$ cat src/rtl/car_pkg.sv
// Shared odometer types and constants for the car simulation.
package car_pkg;

  typedef enum logic [1:0] {
    IDLE      = 2'd0,
    INC_TOTAL = 2'd1,
    INC_TRIP  = 2'd2
  } mile_state_t;

  localparam logic [15:0] BCD_MAX4     = 16'h9999;
  localparam int          DIST_DIV_DEF = 25;

endpackage

$ cat src/rtl/mileage_ctrl_if.sv
// Odometer bus between the car state machine (master) and mileage_ctrl (slave).
interface mileage_ctrl_if;
  import car_pkg::*;

  // No handshake: movement/clear are levels sampled every clk_div edge, and
  // every output is a registered level (total_wrap is a one-cycle pulse).
  logic        move_forward;
  logic        move_backward;
  logic        trip_clear;
  logic [15:0] total_mile;
  logic [15:0] trip_mile;
  logic        busy;
  logic        total_wrap;
  logic        overflow;
  mile_state_t state;

  modport master (
    output move_forward, move_backward, trip_clear,
    input  total_mile, trip_mile, busy, total_wrap, overflow, state
  );

  modport slave (
    input  move_forward, move_backward, trip_clear,
    output total_mile, trip_mile, busy, total_wrap, overflow, state
  );

endinterface

$ cat src/rtl/mileage_ctrl_bcd_inc4.sv
// Combinational 4-digit BCD +1 with decimal carry; 9999 + 1 = 0000, carry 1.
module bcd_inc4
  import car_pkg::*;
(
  input  logic [15:0] din,
  output logic [15:0] dout,
  output logic        carry
);

  logic c;

  always_comb begin
    dout = 16'h0000;
    c    = 1'b1;
    for (int i = 0; i < 4; i++) begin
      if (c && din[i*4 +: 4] == 4'd9) begin
        dout[i*4 +: 4] = 4'd0;
      end else if (c) begin
        dout[i*4 +: 4] = din[i*4 +: 4] + 4'd1;
        c = 1'b0;
      end else begin
        dout[i*4 +: 4] = din[i*4 +: 4];
      end
    end
    carry = (din == BCD_MAX4);
  end

endmodule

$ cat src/rtl/mileage_ctrl.sv
// Odometer sequencer: prescaler, pending-unit counter and a shared BCD incrementer.
// Trip accumulator and INC_TRIP state exist only when MILEAGE_TRIP_EN is defined.
module mileage_ctrl
  import car_pkg::*;
#(
  parameter int DIST_DIV = DIST_DIV_DEF,
  parameter int PEND_W   = 4
) (
  input  logic           clk_div,
  input  logic           reset,
  mileage_ctrl_if.slave  bus
);

  localparam int                CNT_W    = (DIST_DIV > 1) ? $clog2(DIST_DIV) : 1;
  localparam logic [CNT_W-1:0]  CNT_LAST = CNT_W'(DIST_DIV - 1);
  localparam logic [PEND_W-1:0] PEND_MAX = {PEND_W{1'b1}};

  logic [CNT_W-1:0]  cnt;
  logic [PEND_W-1:0] pend, pend_next;
  mile_state_t       state, state_next;
  logic [15:0]       total, trip, inc_in, inc_out;
  logic              inc_carry, moving, earn, dec, drop, wrap_q, ovf_q;

  always_comb begin
    moving    = bus.move_forward ^ bus.move_backward;
    earn      = moving && (cnt == CNT_LAST);
    dec       = (state == INC_TOTAL);
    pend_next = pend;
    drop      = 1'b0;
    if (earn && !dec) begin
      if (pend == PEND_MAX) drop = 1'b1;
      else                  pend_next = pend + 1'b1;
    end else if (!earn && dec) begin
      pend_next = pend - 1'b1;
    end
  end

  always_comb begin
    state_next = state;
    case (state)
      IDLE:      if (pend != '0) state_next = INC_TOTAL;
`ifdef MILEAGE_TRIP_EN
      INC_TOTAL: state_next = INC_TRIP;
      INC_TRIP:  state_next = (pend_next != '0) ? INC_TOTAL : IDLE;
`else
      INC_TOTAL: state_next = (pend_next != '0) ? INC_TOTAL : IDLE;
`endif
      default:   state_next = IDLE;
    endcase
  end

  assign inc_in = (state == INC_TOTAL) ? total : trip;

  bcd_inc4 u_inc (
    .din   (inc_in),
    .dout  (inc_out),
    .carry (inc_carry)
  );

  always_ff @(posedge clk_div) begin
    if (reset) begin
      cnt    <= '0;
      pend   <= '0;
      state  <= IDLE;
      total  <= 16'h0000;
      wrap_q <= 1'b0;
      ovf_q  <= 1'b0;
    end else begin
      if (moving) cnt <= earn ? '0 : cnt + 1'b1;
      pend   <= pend_next;
      state  <= state_next;
      if (dec) total <= inc_out;
      wrap_q <= dec && inc_carry;
      if (drop) ovf_q <= 1'b1;
    end
  end

`ifdef MILEAGE_TRIP_EN
  // Clear has priority over a same-cycle INC_TRIP; the unit still reached total.
  always_ff @(posedge clk_div) begin
    if (reset)                 trip <= 16'h0000;
    else if (bus.trip_clear)   trip <= 16'h0000;
    else if (state == INC_TRIP) trip <= inc_out;
  end
`else
  logic unused_trip_clear;
  assign unused_trip_clear = bus.trip_clear;
  assign trip              = 16'h0000;
`endif

  assign bus.total_mile = total;
  assign bus.trip_mile  = trip;
  assign bus.busy       = (state != IDLE);
  assign bus.total_wrap = wrap_q;
  assign bus.overflow   = ovf_q;
  assign bus.state      = state;

endmodule

$ cat src/flat_wrapper.sv
// flat-port wrapper written by rule: the top's interface ports become plain ports
module mileage_ctrl_flat import car_pkg::*;
#(
  parameter int DIST_DIV = DIST_DIV_DEF,
  parameter int PEND_W   = 4
)
  (clk_div, reset, bus_move_forward, bus_move_backward, bus_trip_clear, bus_total_mile, bus_trip_mile, bus_busy, bus_total_wrap, bus_overflow, bus_state);
  mileage_ctrl_if bus_i ();
  input  logic clk_div;
  input  logic reset;
  input wire logic [$bits(bus_i.move_forward)-1:0] bus_move_forward;
  input wire logic [$bits(bus_i.move_backward)-1:0] bus_move_backward;
  input wire logic [$bits(bus_i.trip_clear)-1:0] bus_trip_clear;
  output wire logic [$bits(bus_i.total_mile)-1:0] bus_total_mile;
  output wire logic [$bits(bus_i.trip_mile)-1:0] bus_trip_mile;
  output wire logic [$bits(bus_i.busy)-1:0] bus_busy;
  output wire logic [$bits(bus_i.total_wrap)-1:0] bus_total_wrap;
  output wire logic [$bits(bus_i.overflow)-1:0] bus_overflow;
  output wire logic [$bits(bus_i.state)-1:0] bus_state;
  assign bus_i.move_forward = bus_move_forward;
  assign bus_i.move_backward = bus_move_backward;
  assign bus_i.trip_clear = bus_trip_clear;
  assign bus_total_mile = bus_i.total_mile;
  assign bus_trip_mile = bus_i.trip_mile;
  assign bus_busy = bus_i.busy;
  assign bus_total_wrap = bus_i.total_wrap;
  assign bus_overflow = bus_i.overflow;
  assign bus_state = bus_i.state;
  mileage_ctrl #(.DIST_DIV(DIST_DIV), .PEND_W(PEND_W)) u_core (.clk_div(clk_div), .reset(reset), .bus(bus_i));
endmodule
$ cat config.mk
export PLATFORM = asap7
export DESIGN_NAME = mileage_ctrl_flat
export DESIGN_NICKNAME = d
export VERILOG_FILES = /design/src/rtl/car_pkg.sv /design/src/rtl/mileage_ctrl_if.sv /design/src/rtl/mileage_ctrl_bcd_inc4.sv /design/src/rtl/mileage_ctrl.sv /design/src/flat_wrapper.sv
export SDC_FILE = /design/constraint.sdc
export NUM_CORES = 1
export LEC_CHECK = 0
export BUFFER_PORTS_ARGS = -buffer_cell BUFx2_ASAP7_75t_R
export CAP_MARGIN = 20
export CORE_UTILIZATION = 35
export CORNER = TC
export CTS_CLUSTER_DIAMETER = 25
export DETAILED_ROUTE_END_ITERATION = 7
export PLACE_DENSITY = 0.68
export SYNTH_ARGS = -nofsm -noshare
export SYNTH_HDL_FRONTEND = slang
export SYNTH_HIERARCHICAL = 1
export SYNTH_MINIMUM_KEEP_SIZE = 0
export SYNTH_SLANG_ARGS = --single-unit
$ cat constraint.sdc
# times in ps, capacitances in fF
create_clock -name clk_div -period 561 [get_ports clk_div]
set_clock_uncertainty 10 [all_clocks]
set_input_delay 28.05 -clock clk_div [delete_from_list [all_inputs] [get_ports clk_div]]
set_output_delay 28.05 -clock clk_div [all_outputs]
set_load 3 [all_outputs]
# ---- Word level (Yosys, flattened, before mapping)
# Index checks and enable logic that the tools add are counted.
dict set report word_totals {
  ff_bits 29
  out_inout_bits 37
  elab_cells 56
}
dict set report op_classes {
  addsub 7
  n_eq_ne 9
  muxes 20
  bitwise 1
  reduce_logical 13
}
# op n
set ops {}
lappend ops {{4-bit 2-to-1 mux} 10}
lappend ops {{4-bit by 1-bit adder with 4-bit output, second input constant} 5}
lappend ops {{4-bit == test, second input constant} 5}
lappend ops {{16-bit == test, second input constant} 1}
lappend ops {{16-bit 2-to-1 mux} 1}
lappend ops {{4-bit nonzero test} 2}
lappend ops {{1-bit logical AND} 7}
lappend ops {{1-bit 2-to-1 mux} 6}
lappend ops {{5-bit by 1-bit adder with 5-bit output, second input constant} 1}
lappend ops {{5-bit == test, second input constant} 1}
lappend ops {{5-bit 2-to-1 mux} 1}
lappend ops {{2-bit case mux with 2 select lines} 1}
lappend ops {{4-bit by 1-bit subtractor with 4-bit output, second input constant} 1}
lappend ops {{2-bit by 1-bit == test with 1-bit output, second input constant} 1}
lappend ops {{1-bit zero test} 2}
lappend ops {{2-bit zero test} 1}
lappend ops {{2-bit 2-to-1 mux} 1}
lappend ops {{2-bit by 1-bit != test with 1-bit output, second input constant} 1}
lappend ops {{2-bit nonzero test} 1}
lappend ops {{1-bit XOR} 1}

# ---- Logic depth before layout (Yosys ltp)
# Gate-level depths: netlist (run 1).
dict set report depth {
  depth_word 10
  depth_mapped 10
}

# ---- Cells and area by module
# The synthesis (run 1) kept the hierarchy.
# module instances cells_per_inst area_each_um2 seq_area_each_um2
set by_module_without_submodules {}
lappend by_module_without_submodules {mileage_ctrl 1 188 22.234 8.165}
lappend by_module_without_submodules {bcd_inc4 1 68 6.634 0.000}

# ---- Worst setup path after synthesis (run 1)
# No wires, ideal clock.
dict set report synth_timing {
  path_type {reg2reg}
  from {reg u_core.state[0] (netlist: u_core/bus.state[0])}
  to {reg u_core.total[14] (netlist: u_core/bus.total_mile[14])}
  arrival_time_ps 383.4
  slack_ps 160.8
  stages_incl_launch_ff 11
  path_buffers 3
  period_less_slack_ps 400.2
  cell_sequence {DFFHQNx1 -> BUFx2 -> BUFx2 -> BUFx2 -> NOR2x1 -> INVx1 -> AND4x1 -> AND4x1 -> XNOR2x2 -> OR2x2 -> OA211x2}
}
dict set report synth_via {
  word_cells_on_any_way 15
}
# element line
set synth_rtl {}
lappend synth_rtl {{from (decl)} mileage_ctrl.sv:20} ;# mile_state_t state, state_next;
lappend synth_rtl {{from (signal assigned)} mileage_ctrl.sv:71} ;# state <= state_next;
lappend synth_rtl {{2-bit by 1-bit == test with 1-bit output *} mileage_ctrl.sv:52} ;# assign inc_in = (state == INC_TOTAL) ? total : trip;
lappend synth_rtl {{16-bit 2-to-1 mux *} mileage_ctrl.sv:52}
lappend synth_rtl {{via u_core.inc_in[5]} mileage_ctrl.sv:21} ;# logic [15:0] total, trip, inc_in, inc_out;
lappend synth_rtl {{4-bit == test *} mileage_ctrl_bcd_inc4.sv:16} ;# if (c && din[i*4 +: 4] == 4'd9) begin
lappend synth_rtl {{1-bit logical AND *} mileage_ctrl_bcd_inc4.sv:16}
lappend synth_rtl {{1-bit 2-to-1 mux *} mileage_ctrl_bcd_inc4.sv:16}
lappend synth_rtl {{1-bit logical AND} mileage_ctrl_bcd_inc4.sv:16}
lappend synth_rtl {{1-bit 2-to-1 mux *} mileage_ctrl_bcd_inc4.sv:16}
lappend synth_rtl {{4-bit 2-to-1 mux or 1-bit logical AND (tied branches)} {mileage_ctrl_bcd_inc4.sv:18, mileage_ctrl_bcd_inc4.sv:16}}
lappend synth_rtl {{4-bit 2-to-1 mux *} mileage_ctrl_bcd_inc4.sv:16}
lappend synth_rtl {{via u_core.inc_out[14]} mileage_ctrl.sv:21}
lappend synth_rtl {{to (signal assigned)} mileage_ctrl.sv:72} ;# if (dec) total <= inc_out;
lappend synth_rtl {{to (decl)} mileage_ctrl.sv:21}
# The timed path passes the listed nets; every way through them passes the cells marked *.
# A chain may end at the register's enable or synchronous reset.

# ---- Worst setup path in the final report (run 1)
# Same ends and word-level chain as after synthesis.

==> flow_summary.ini, run 1 <==
[job]
maxCapViolCount = 0

[synth]
synth_cell_type_count = 36
synth_top_cell_by_area = DFFHQNx1
yosys_warnings = 34
async_flop_share_pct = 0
yosys-top-cells-count = INVx1, BUFx2, DFFHQNx1, NOR2x1, OA211x2
synth_top_area_share_pct = 28.3
yosysSeqAreaShare_pct = 28.3
ys_seq_elements = 28
mappedNetlistArea_sq_um = 28.9
synth_cells = 256
yosysMostFrequentCell = INVx1
syn_avg_cell_area_sq_um = 0.113
ys.flop_type = DFFHQNx1
synth.area.top_cells = DFFHQNx1, BUFx2, OA211x2

[placed_design]
placed_cell_area_sq_um = 30.8
hpwl_um = 359
gp_congestion = 0.506
port_buffers = 23
pre_cts_slack_ps = 193

[grt]
grt.overflow.total = 0
grt_pass1_wl_um = 823
gr-usage-all-layers_pct = 4.88
grt_max_degree = 25
grt_pass1_vias = 1958

[pwr]
powerDensity_mw_per_mm2 = 8700
ir_worst_vdd_v = 0.00216
power_mw = 0.272
p_leak_nw = 26.9

[routing]
dr_total_vias = 2065
wl_per_cell_um = 1.46
first_pass_iters = 2
routed_via_density = 6.13
ant_nets = 0
drt_wl_total_um = 492
drc = 0
first_iter_violations = 42

[setup_path]
max_stage_delay_ps = 64
critPathSlowestCell = DFFHQNx1
crit_type = flip-flop to flip-flop
rrSetupSlack_ps = 185
crit_buf_inv = 2
critPathCapture = u_core/bus.total_mile[14]
cp.required_ps = 608
timing.rr.start = u_core/bus.state[0]
startpoint = u_core/bus.state[0]
arrival_ps = 423
startpoint_type = flip-flop
crit_family = simple AND/OR/NAND/NOR gates
critical_path.max_fanout = 24
reg2reg_depth = 8
worst-path-stages = 8
crit_path_cell_trace = BUFx3, NOR2x1, INVx1, AND4x1, AND4x1, XNOR2x2, OR2x2, OA211x2
cpMostUsedCell = AND4x1
endpoint_kind = flip-flop
r2r-end = u_core/bus.total_mile[14]

[timing]
finalHoldViolations = 0
worstMarginPinSlew_ps = 127
finalSetupViolations = 0
max_freq_mhz = 2660
worst_slack_ps = 185
period_share_pct = 67.0
tns_ps = 0
fin_crit_ps = 376
grt_setup_unrepaired = no
slew_headroom_pct = 60.4
drv_slew = 0

[cts]
clock_latency_ps = 54
htree_levels = 1
cts_tree = built
cts_resized = 0
clock_path_buffers = 2
clock_sinks = 28
root_buffer = BUFx2
cts_hold_buf = 3
cts_setup_buffers = 0
cts_made_buffers = 3
clk_pin_slew_ps = 53

[finish]
drive_above_1_share_pct = 34.3
area_growth_pct = 8.44
fin_area_sq_um = 31.3
fillerInstances = 422
nNetsFinal = 277
antenna_cells = 0

[floorplan]
die_x_um = 11.1
core_sq_um = 80.4
die_h_um = 11.1
initial_core_util_pct = 35.9
die_area_sq_um = 123
core.rowCount = 33
num_io_pins = 42

[run_status]
status = finished clean

[min_path]
hold_path_class = input pin to flip-flop
min_from = bus_move_forward
## worst min-delay path: cells and delay by family
kind                   cells  cell delay (ps)
XOR/XNOR                   1               21
AND/OR/NAND/NOR            1               17
buffers and inverters      1               16
AO/OA/AOI/OAI              1               10
## layer usage
metal,global-route usage (%),up-vias,wire [um]
M1,-,849,-
M2,11.4,1099,212
M3,9.16,98,225
M4,1.68,19,39
M5,1.64,0,15
M6,0,0,0
M7,0,-,0
## report_power, final
part	switching [mW]	internal (mW)
logic	0.0753	0.0649
clock network	0.0196	0.00641
registers	0.0173	0.0889
## cell type report
class	instances	area (sq um)	area share (%)
Tap cell	66	1.92	6.15
Clock inverter	1	0.0729	0.233
Timing Repair Buffer	29	2.16	6.89
Sequential cell	28	8.16	26.1
Clock buffer	3	0.219	0.699
Inverter	40	1.81	5.78
Tie cell	17	0.744	2.38
Multi-Input combinational cell	153	16.2	51.8
## registers in the layout (all words and copies together) (netlist names)
register and cells:
u_core/cnt 5, u_core/bus.overflow 1, u_core/pend 4, u_core/bus.total_wrap 1, u_core/bus.total_mile 16, u_core/bus.state 1
## placed cells by master, fill, tap and decap left out, types with 2 or more instances in the layout
cell type  count
XOR2x2         2
AND4x1         5
OR3x1         10
OR5x1          3
AO22x1         2
AO21x1        13
BUFx3          3
TIELOx1       17
XNOR2x1        3
BUFx2         29
NOR2x1        21
INVx1         38
OR2x2         16
XNOR2x2        7
OA21x2         3
OA211x2       19
OR4x1          5
AOI211x1       2
OAI21x1        3
AND2x2         7
AND3x1        12
AND5x1         5
DFFHQNx1      28
NAND2x1        6
## worst min path at each step
stage / end / slack [ps] / cells past startpoint
floorplan: u_core/bus.overflow / 39 / 2
global placement: u_core/bus.overflow / 43 / 2
detailed placement: u_core/bus.overflow / 43 / 2
CTS: u_core/cnt[1] / 4 / 4
global route: u_core/cnt[1] / 3 / 4
finish: u_core/cnt[1] / 6 / 4
## logic make-up (layout without fill, tap and decap cells)
family | Yosys count | in the layout | share of synthesized area [%]
compound gates | 47 | 47 | 18.8
xor+xnor | 12 | 12 | 6.82
buf+inv | 74 | 73 | 15.4
flops | 28 | 28 | 28.3
other cells | 1 | 17 | 0.152
simple gates | 94 | 94 | 30.5
## per-stage QoR
| step | util (%) | std cells | hold slack [ps] |
|---|---|---|---|
| CTS | 39.0 | 337 | 3.95 |
| detailed placement | 38.3 | 330 | 43.1 |
| finish | 39.0 | 337 | 5.54 |
| floorplan | - | 272 | 39.2 |
| global placement | 38.3 | 330 | 43.2 |
| global route | 39.0 | 337 | 3.01 |
No activity file was read; power rests on OpenSTA's default activity.
==> run 2: changes to the inputs <==
Settings changed: ABC_AREA from default to 1, PLACE_DENSITY 0.68 to 0.7.
Clock period 561 ps to 330 ps, I/O delays scaled along.
==> run 2 against run 1 <==
Against the previous run:
- synthesized cell count rose by 7.0%
- worst setup slack got worse by 170 ps
- sequential power rose by 69%
- routed wire length rose by 5.1%
- critical path depth rose by 3
- global-route usage fell by 0.23 points
- critical endpoint is now u_core/bus.total_mile[10]
==> flow_summary.ini, run 2 <==
[setup_path]
startpoint_type = flip-flop
endpoint_kind = flip-flop
crit_type = flip-flop to flip-flop
timing.rr.start = u_core/bus.state[0]
r2r-end = u_core/bus.total_mile[10]
arrival_ps = 354
cp.required_ps = 365
reg2reg_depth = 11
rrSetupSlack_ps = 11
critical_path.max_fanout = 18

[pwr]
power_frac_seq_pct = 33.0
combPwrFrac_pct = 58.8
p_switching_mw = 0.234
powerDensity_mw_per_mm2 = 14700
pwr-share-clk_pct = 8.1
switching_share_pct = 43.2
p_leak_nw = 33.1
internal_power_mw = 0.307
ir_worst_vdd_v = 0.00386

[job]
maxCapViolCount = 0

[synth]
syn_avg_cell_area_sq_um = 0.114
synth_top_cell_by_area = DFFHQNx1
ys.flop_type = DFFHQNx1
synth.area.top_cells = DFFHQNx1, NOR2x1, OA21x2
yosysMostFrequentCell = INVx1
synth_cell_type_count = 27
yosys-top-cells-count = INVx1, NOR2x1, OA21x2, DFFHQNx1, BUFx2
synth_cells = 274
yosysSeqAreaShare_pct = 26.2
ys_seq_elements = 28
mappedNetlistArea_sq_um = 31.2
yosys_warnings = 34
synth_top_area_share_pct = 26.2
async_flop_share_pct = 0

[cts]
cts_tree = built
clk_pin_slew_ps = 51
clock_latency_ps = 55
htree_levels = 1
clock_sinks = 28
clock_path_buffers = 2
root_buffer = BUFx2
cts_made_buffers = 3

[floorplan]
num_io_pins = 42
die_x_um = 11.4
initial_core_util_pct = 36.2
die_h_um = 11.4
die_area_sq_um = 131
core_sq_um = 86.3
core.rowCount = 34

[routing]
dr_total_vias = 2113
drc = 0
drt_wl_total_um = 517
routed_via_density = 5.45
first_pass_iters = 3
wl_per_cell_um = 1.33
ant_nets = 0
first_iter_violations = 26

[min_path]
min_to = u_core/cnt[2]
worstHoldPathCells = 5
hold_path_class = input pin to flip-flop
min_from = reset

[grt]
grt.overflow.total = 0
grt_max_degree = 36
grt_pass1_vias = 1973
gr-usage-all-layers_pct = 4.65
grt_pass1_wl_um = 836

[placed_design]
dp_cells = 368
port_buffers = 23
hpwl_um = 383
gp_congestion = 0.558
placed_cell_area_sq_um = 35.0

[finish]
area_growth_pct = 18.0
fin_area_sq_um = 36.8
layout.cells.most_common = INVx1
nNetsFinal = 326
largest_reg_flops = 16
antenna_cells = 0
drive_above_1_share_pct = 42.5
layout_common_cells = INVx1, NOR2x1, OA21x2
final_cells = 388

[timing]
max_freq_mhz = 3130
drv_slew = 0
worstMarginPinSlew_ps = 54.7
finalSetupViolations = 0
grt_setup_unrepaired = yes
fin_crit_ps = 319
period_share_pct = 96.8
slew_headroom_pct = 82.9
finalHoldViolations = 0

[run_status]
status = finished clean
[run 2: power by group through the flow]
stage	registers (mW)	clock network (mW)	logic [mW]
6_report	0.179	0.0439	0.318
5_1_grt	0.181	0.0475	0.333
4_1_cts	0.177	0.0451	0.300
3_5_place_dp	0.182	0	0.296
3_3_place_gp	0.182	0	0.293
2_1_floorplan	0.180	0	0.271
[run 2: how the worst max path moves through the flow]
| stage | start | endpoint | cells after the start |
|---|---|---|---|
| after floorplan | u_core/bus.state[0] | u_core/bus.total_mile[10] | 13 |
| after global placement | u_core/bus.state[0] | u_core/bus.total_mile[10] | 10 |
| after detailed placement | u_core/bus.state[0] | u_core/bus.total_mile[10] | 10 |
| after CTS | u_core/bus.state[0] | u_core/bus.total_mile[10] | 10 |
| after global routing | u_core/bus.state[0] | u_core/bus.total_mile[10] | 11 |
| final | u_core/bus.state[0] | u_core/bus.total_mile[10] | 11 |
[run 2: metal layers]
layer,GRT usage (%),routed length [um]
M6,0,0
M5,0.715,9
M2,10.1,216
M4,2.01,36
M7,0,0
M3,9.68,254
[run 2: final cells by class]
type,instances,area (sq um)
fillers,450,49.5
multi-input cells,171,19.1
flip-flops and latches,28,8.16
repair buffers,53,4.33
inverters,47,2.20
well taps,68,1.98
tie cells,17,0.744
clock buffers,3,0.219
clock inverters,1,0.0729
[run 2: kinds of logic after synthesis]
group,Yosys count,synth area share [%]
other,1,0.140
buffers and inverters,74,13.8
AND/OR/NAND/NOR,92,30.0
flip-flops,28,26.2
AO/OA/AOI/OAI,62,21.0
XOR/XNOR,17,8.84
[run 2: repair_timing]
| action | 4_1_cts | 5_1_grt |
|---|---|---|
| gates resized for setup | 0 | 4 |
| endpoints found under the setup margin | 0 | 4 |
| hold endpoints to repair | 8 | 0 |
| setup buffers | 0 | 8 |
| hold buffers | 7 | 0 |
[run 2: through the flow]
stage | worst slack [ps] | power (mW) | TNS (ps) | util (%) | hold WS [ps]
2_1_floorplan | -8.33 | 0.450 | -13.8 | - | 29.6
3_3_place_gp | 6.96 | 0.475 | 0 | 40.6 | 34.1
3_5_place_dp | 4.95 | 0.478 | 0 | 40.6 | 34.8
4_1_cts | 0.499 | 0.522 | 0 | 41.5 | 1.41
5_1_grt | -2.85 | 0.562 | -2.85 | 42.7 | 1.46
6_report | 10.7 | 0.541 | 0 | 42.7 | 2.86
[run 2: worst max-delay path, stage by stage (launching register included)]
cell and delay [ps]:
DFFHQNx1 67, BUFx10 35, NOR2x1 24, NAND2x2 17
INVx2 10, NAND2x2 14, NOR2x2 18, NAND2x2 22
NOR2x1 14, XOR2x2 33, OA21x2 20, OA21x2 21
==> run 3: changes to the inputs <==
Settings changed: ABC_AREA 1 to default, CORE_UTILIZATION 35 to 50, PLACE_DENSITY 0.7 to 0.89.
==> run 3 against run 2 <==
Against the previous run:
- the flow now finishes with violations (negative setup slack)
- via count grew 4.0%
- sequential power about the same
- critical endpoint is now u_core/bus.total_mile[12]
- routed wire length fell by 0.39%
- worst hold slack got worse by 2.0 ps
- sequential share of layout area rose by 1.8 points
- non-clock buffer count rose by 4
- largest cell class unchanged
- first-iteration DRC count fell by 23%
==> flow_summary.ini, run 3 (synthesized netlist as in run 1, its figures left out) <==
[run_status]
status = finished, violations left
violations = negative setup slack

[setup_path]
critical_path.max_fanout = 6
r2r-end = u_core/bus.total_mile[12]
arrival_ps = 383
startpoint = u_core/bus.state[0]
endpoint_kind = flip-flop
startpoint_type = flip-flop
reg2reg_depth = 8
cp.required_ps = 376
timing.rr.start = u_core/bus.state[0]
crit_type = flip-flop to flip-flop
rrSetupSlack_ps = -7

[min_path]
hold_path_class = input pin to flip-flop
worstHoldPathCells = 4
min_from = reset
min_to = u_core/pend[3]

[floorplan]
initial_core_util_pct = 52.4
core_sq_um = 55.1
die_h_um = 9.60
die_area_sq_um = 92.1
core.rowCount = 27
num_io_pins = 42
die_x_um = 9.60

[finish]
nNetsFinal = 305
layout_common_cells = INVx1, BUFx2, DFFHQNx1
drive_above_1_share_pct = 44.8
area_growth_pct = 18.2
largest_reg_flops = 16
layout.cells.most_common = INVx1
final_cells = 353
antenna_cells = 0

[cts]
clk_pin_slew_ps = 50
clock_latency_ps = 54
cts_tree = built
clock_path_buffers = 2
htree_levels = 1
clock_sinks = 28
root_buffer = BUFx2
cts_made_buffers = 3

[timing]
finalSetupViolations = 4
worstMarginPinSlew_ps = 128
max_freq_mhz = 2970
period_share_pct = 102
slew_headroom_pct = 60.0
finalHoldViolations = 0
hold_ws_ps = 0.894
worst_slack_ps = -6.66
grt_setup_unrepaired = yes
drv_slew = 0
fin_crit_ps = 337

[pwr]
power_mw = 0.495
p_leak_nw = 33.0
powerDensity_mw_per_mm2 = 14500
ir_worst_vdd_v = 0.00361

[grt]
grt_pass1_vias = 2059
gr-usage-all-layers_pct = 7.12
grt_pass1_wl_um = 864
grt.overflow.total = 0
grt_max_degree = 24

[job]
maxCapViolCount = 0

[routing]
first_pass_iters = 3
wl_per_cell_um = 1.46
routed_via_density = 6.22
top_layer_used = M5
m3_length_um = 242
drc = 0
dr_total_vias = 2197
first_iter_violations = 20
wl_m2_um = 212
drt_wl_total_um = 515
ant_nets = 0
dr_wl_m4_um = 43

[placed_design]
dp_cells = 338
port_buffers = 23
pre_cts_slack_ps = -10.0
hpwl_um = 373
gp_congestion = 0.499
-- run 3: cell count changes in the layout (fill, tap and decap cells not counted), moves of 6 or more --
cell	previous run	this run
OA21x2	34	3
AOI21x1	12	1
INVx1	40	34
NAND3x1	8	1
NAND2x1	12	6
NOR2x1	35	16
OR2x2	2	16
OA211x2	0	19
XOR2x2	13	2
AO21x1	7	13
-- run 3: repair_timing --
item / in CTS / in global routing
hold buffers: 5 / 0
resized for setup: 5 / 2
setup endpoints to repair: 9 / 11
pin swaps: 3 / 4
cloned: 1 / 0
setup buffers: 2 / 3
endpoints found under the hold margin: 6 / 0
-- run 3: where the power goes --
group | total, mW | switching [mW] | internal, mW | leakage, nW
clock network | 0.0427 | 0.0318 | 0.0109 | 0.281
logic | 0.271 | 0.141 | 0.130 | 26.4
registers | 0.181 | 0.0293 | 0.152 | 6.31
total | 0.495 | 0.202 | 0.293 | 33.0
-- run 3: critical path, cell delays in order, from the launching register on --
cell,delay (ps)
DFFHQNx2,77
BUFx6f,29
NOR2x2,16
INVx4,8
OR5x2,65
OR5x1,51
XNOR2x1,23
OR2x2,23
OA211x2,36
-- run 3: layer usage --
metal	vias up	global-route usage, %
M1	906	-
M2	1151	15.9
M3	122	14.2
M4	18	2.28
M5	0	2.24
M6	0	0
M7	-	0
-- run 3: stage by stage --
step                util [%]  instance area, sq um  setup TNS (ps)
floorplan                  -                  30.5           -16.1
finish                  61.9                  34.1           -15.4
CTS                     61.3                  33.8           -32.3
global placement        59.5                  32.8           -19.3
detailed placement      59.5                  32.8           -34.0
global route            61.9                  34.1           -67.9
-- run 3: worst max-delay path by stage --
stage	to	slack, ps
global placement	u_core/bus.total_mile[12]	-7
floorplan	u_core/bus.total_mile[12]	-8
detailed placement	u_core/bus.total_mile[12]	-10
global route	u_core/bus.total_mile[12]	-13
finish	u_core/bus.total_mile[12]	-7
CTS	u_core/bus.total_mile[12]	-12
-- run 3: area by class of cell --
type                       instances  area (sq um)
inverter                          40          1.87
tap                               54          1.57
timing repair buffer              57          4.77
sequential                        28          8.18
multi-input combinational        153          16.7
tie                               17         0.744
clock buffer                       3         0.219
fill                             292          21.0
clock inverter                     1        0.0729
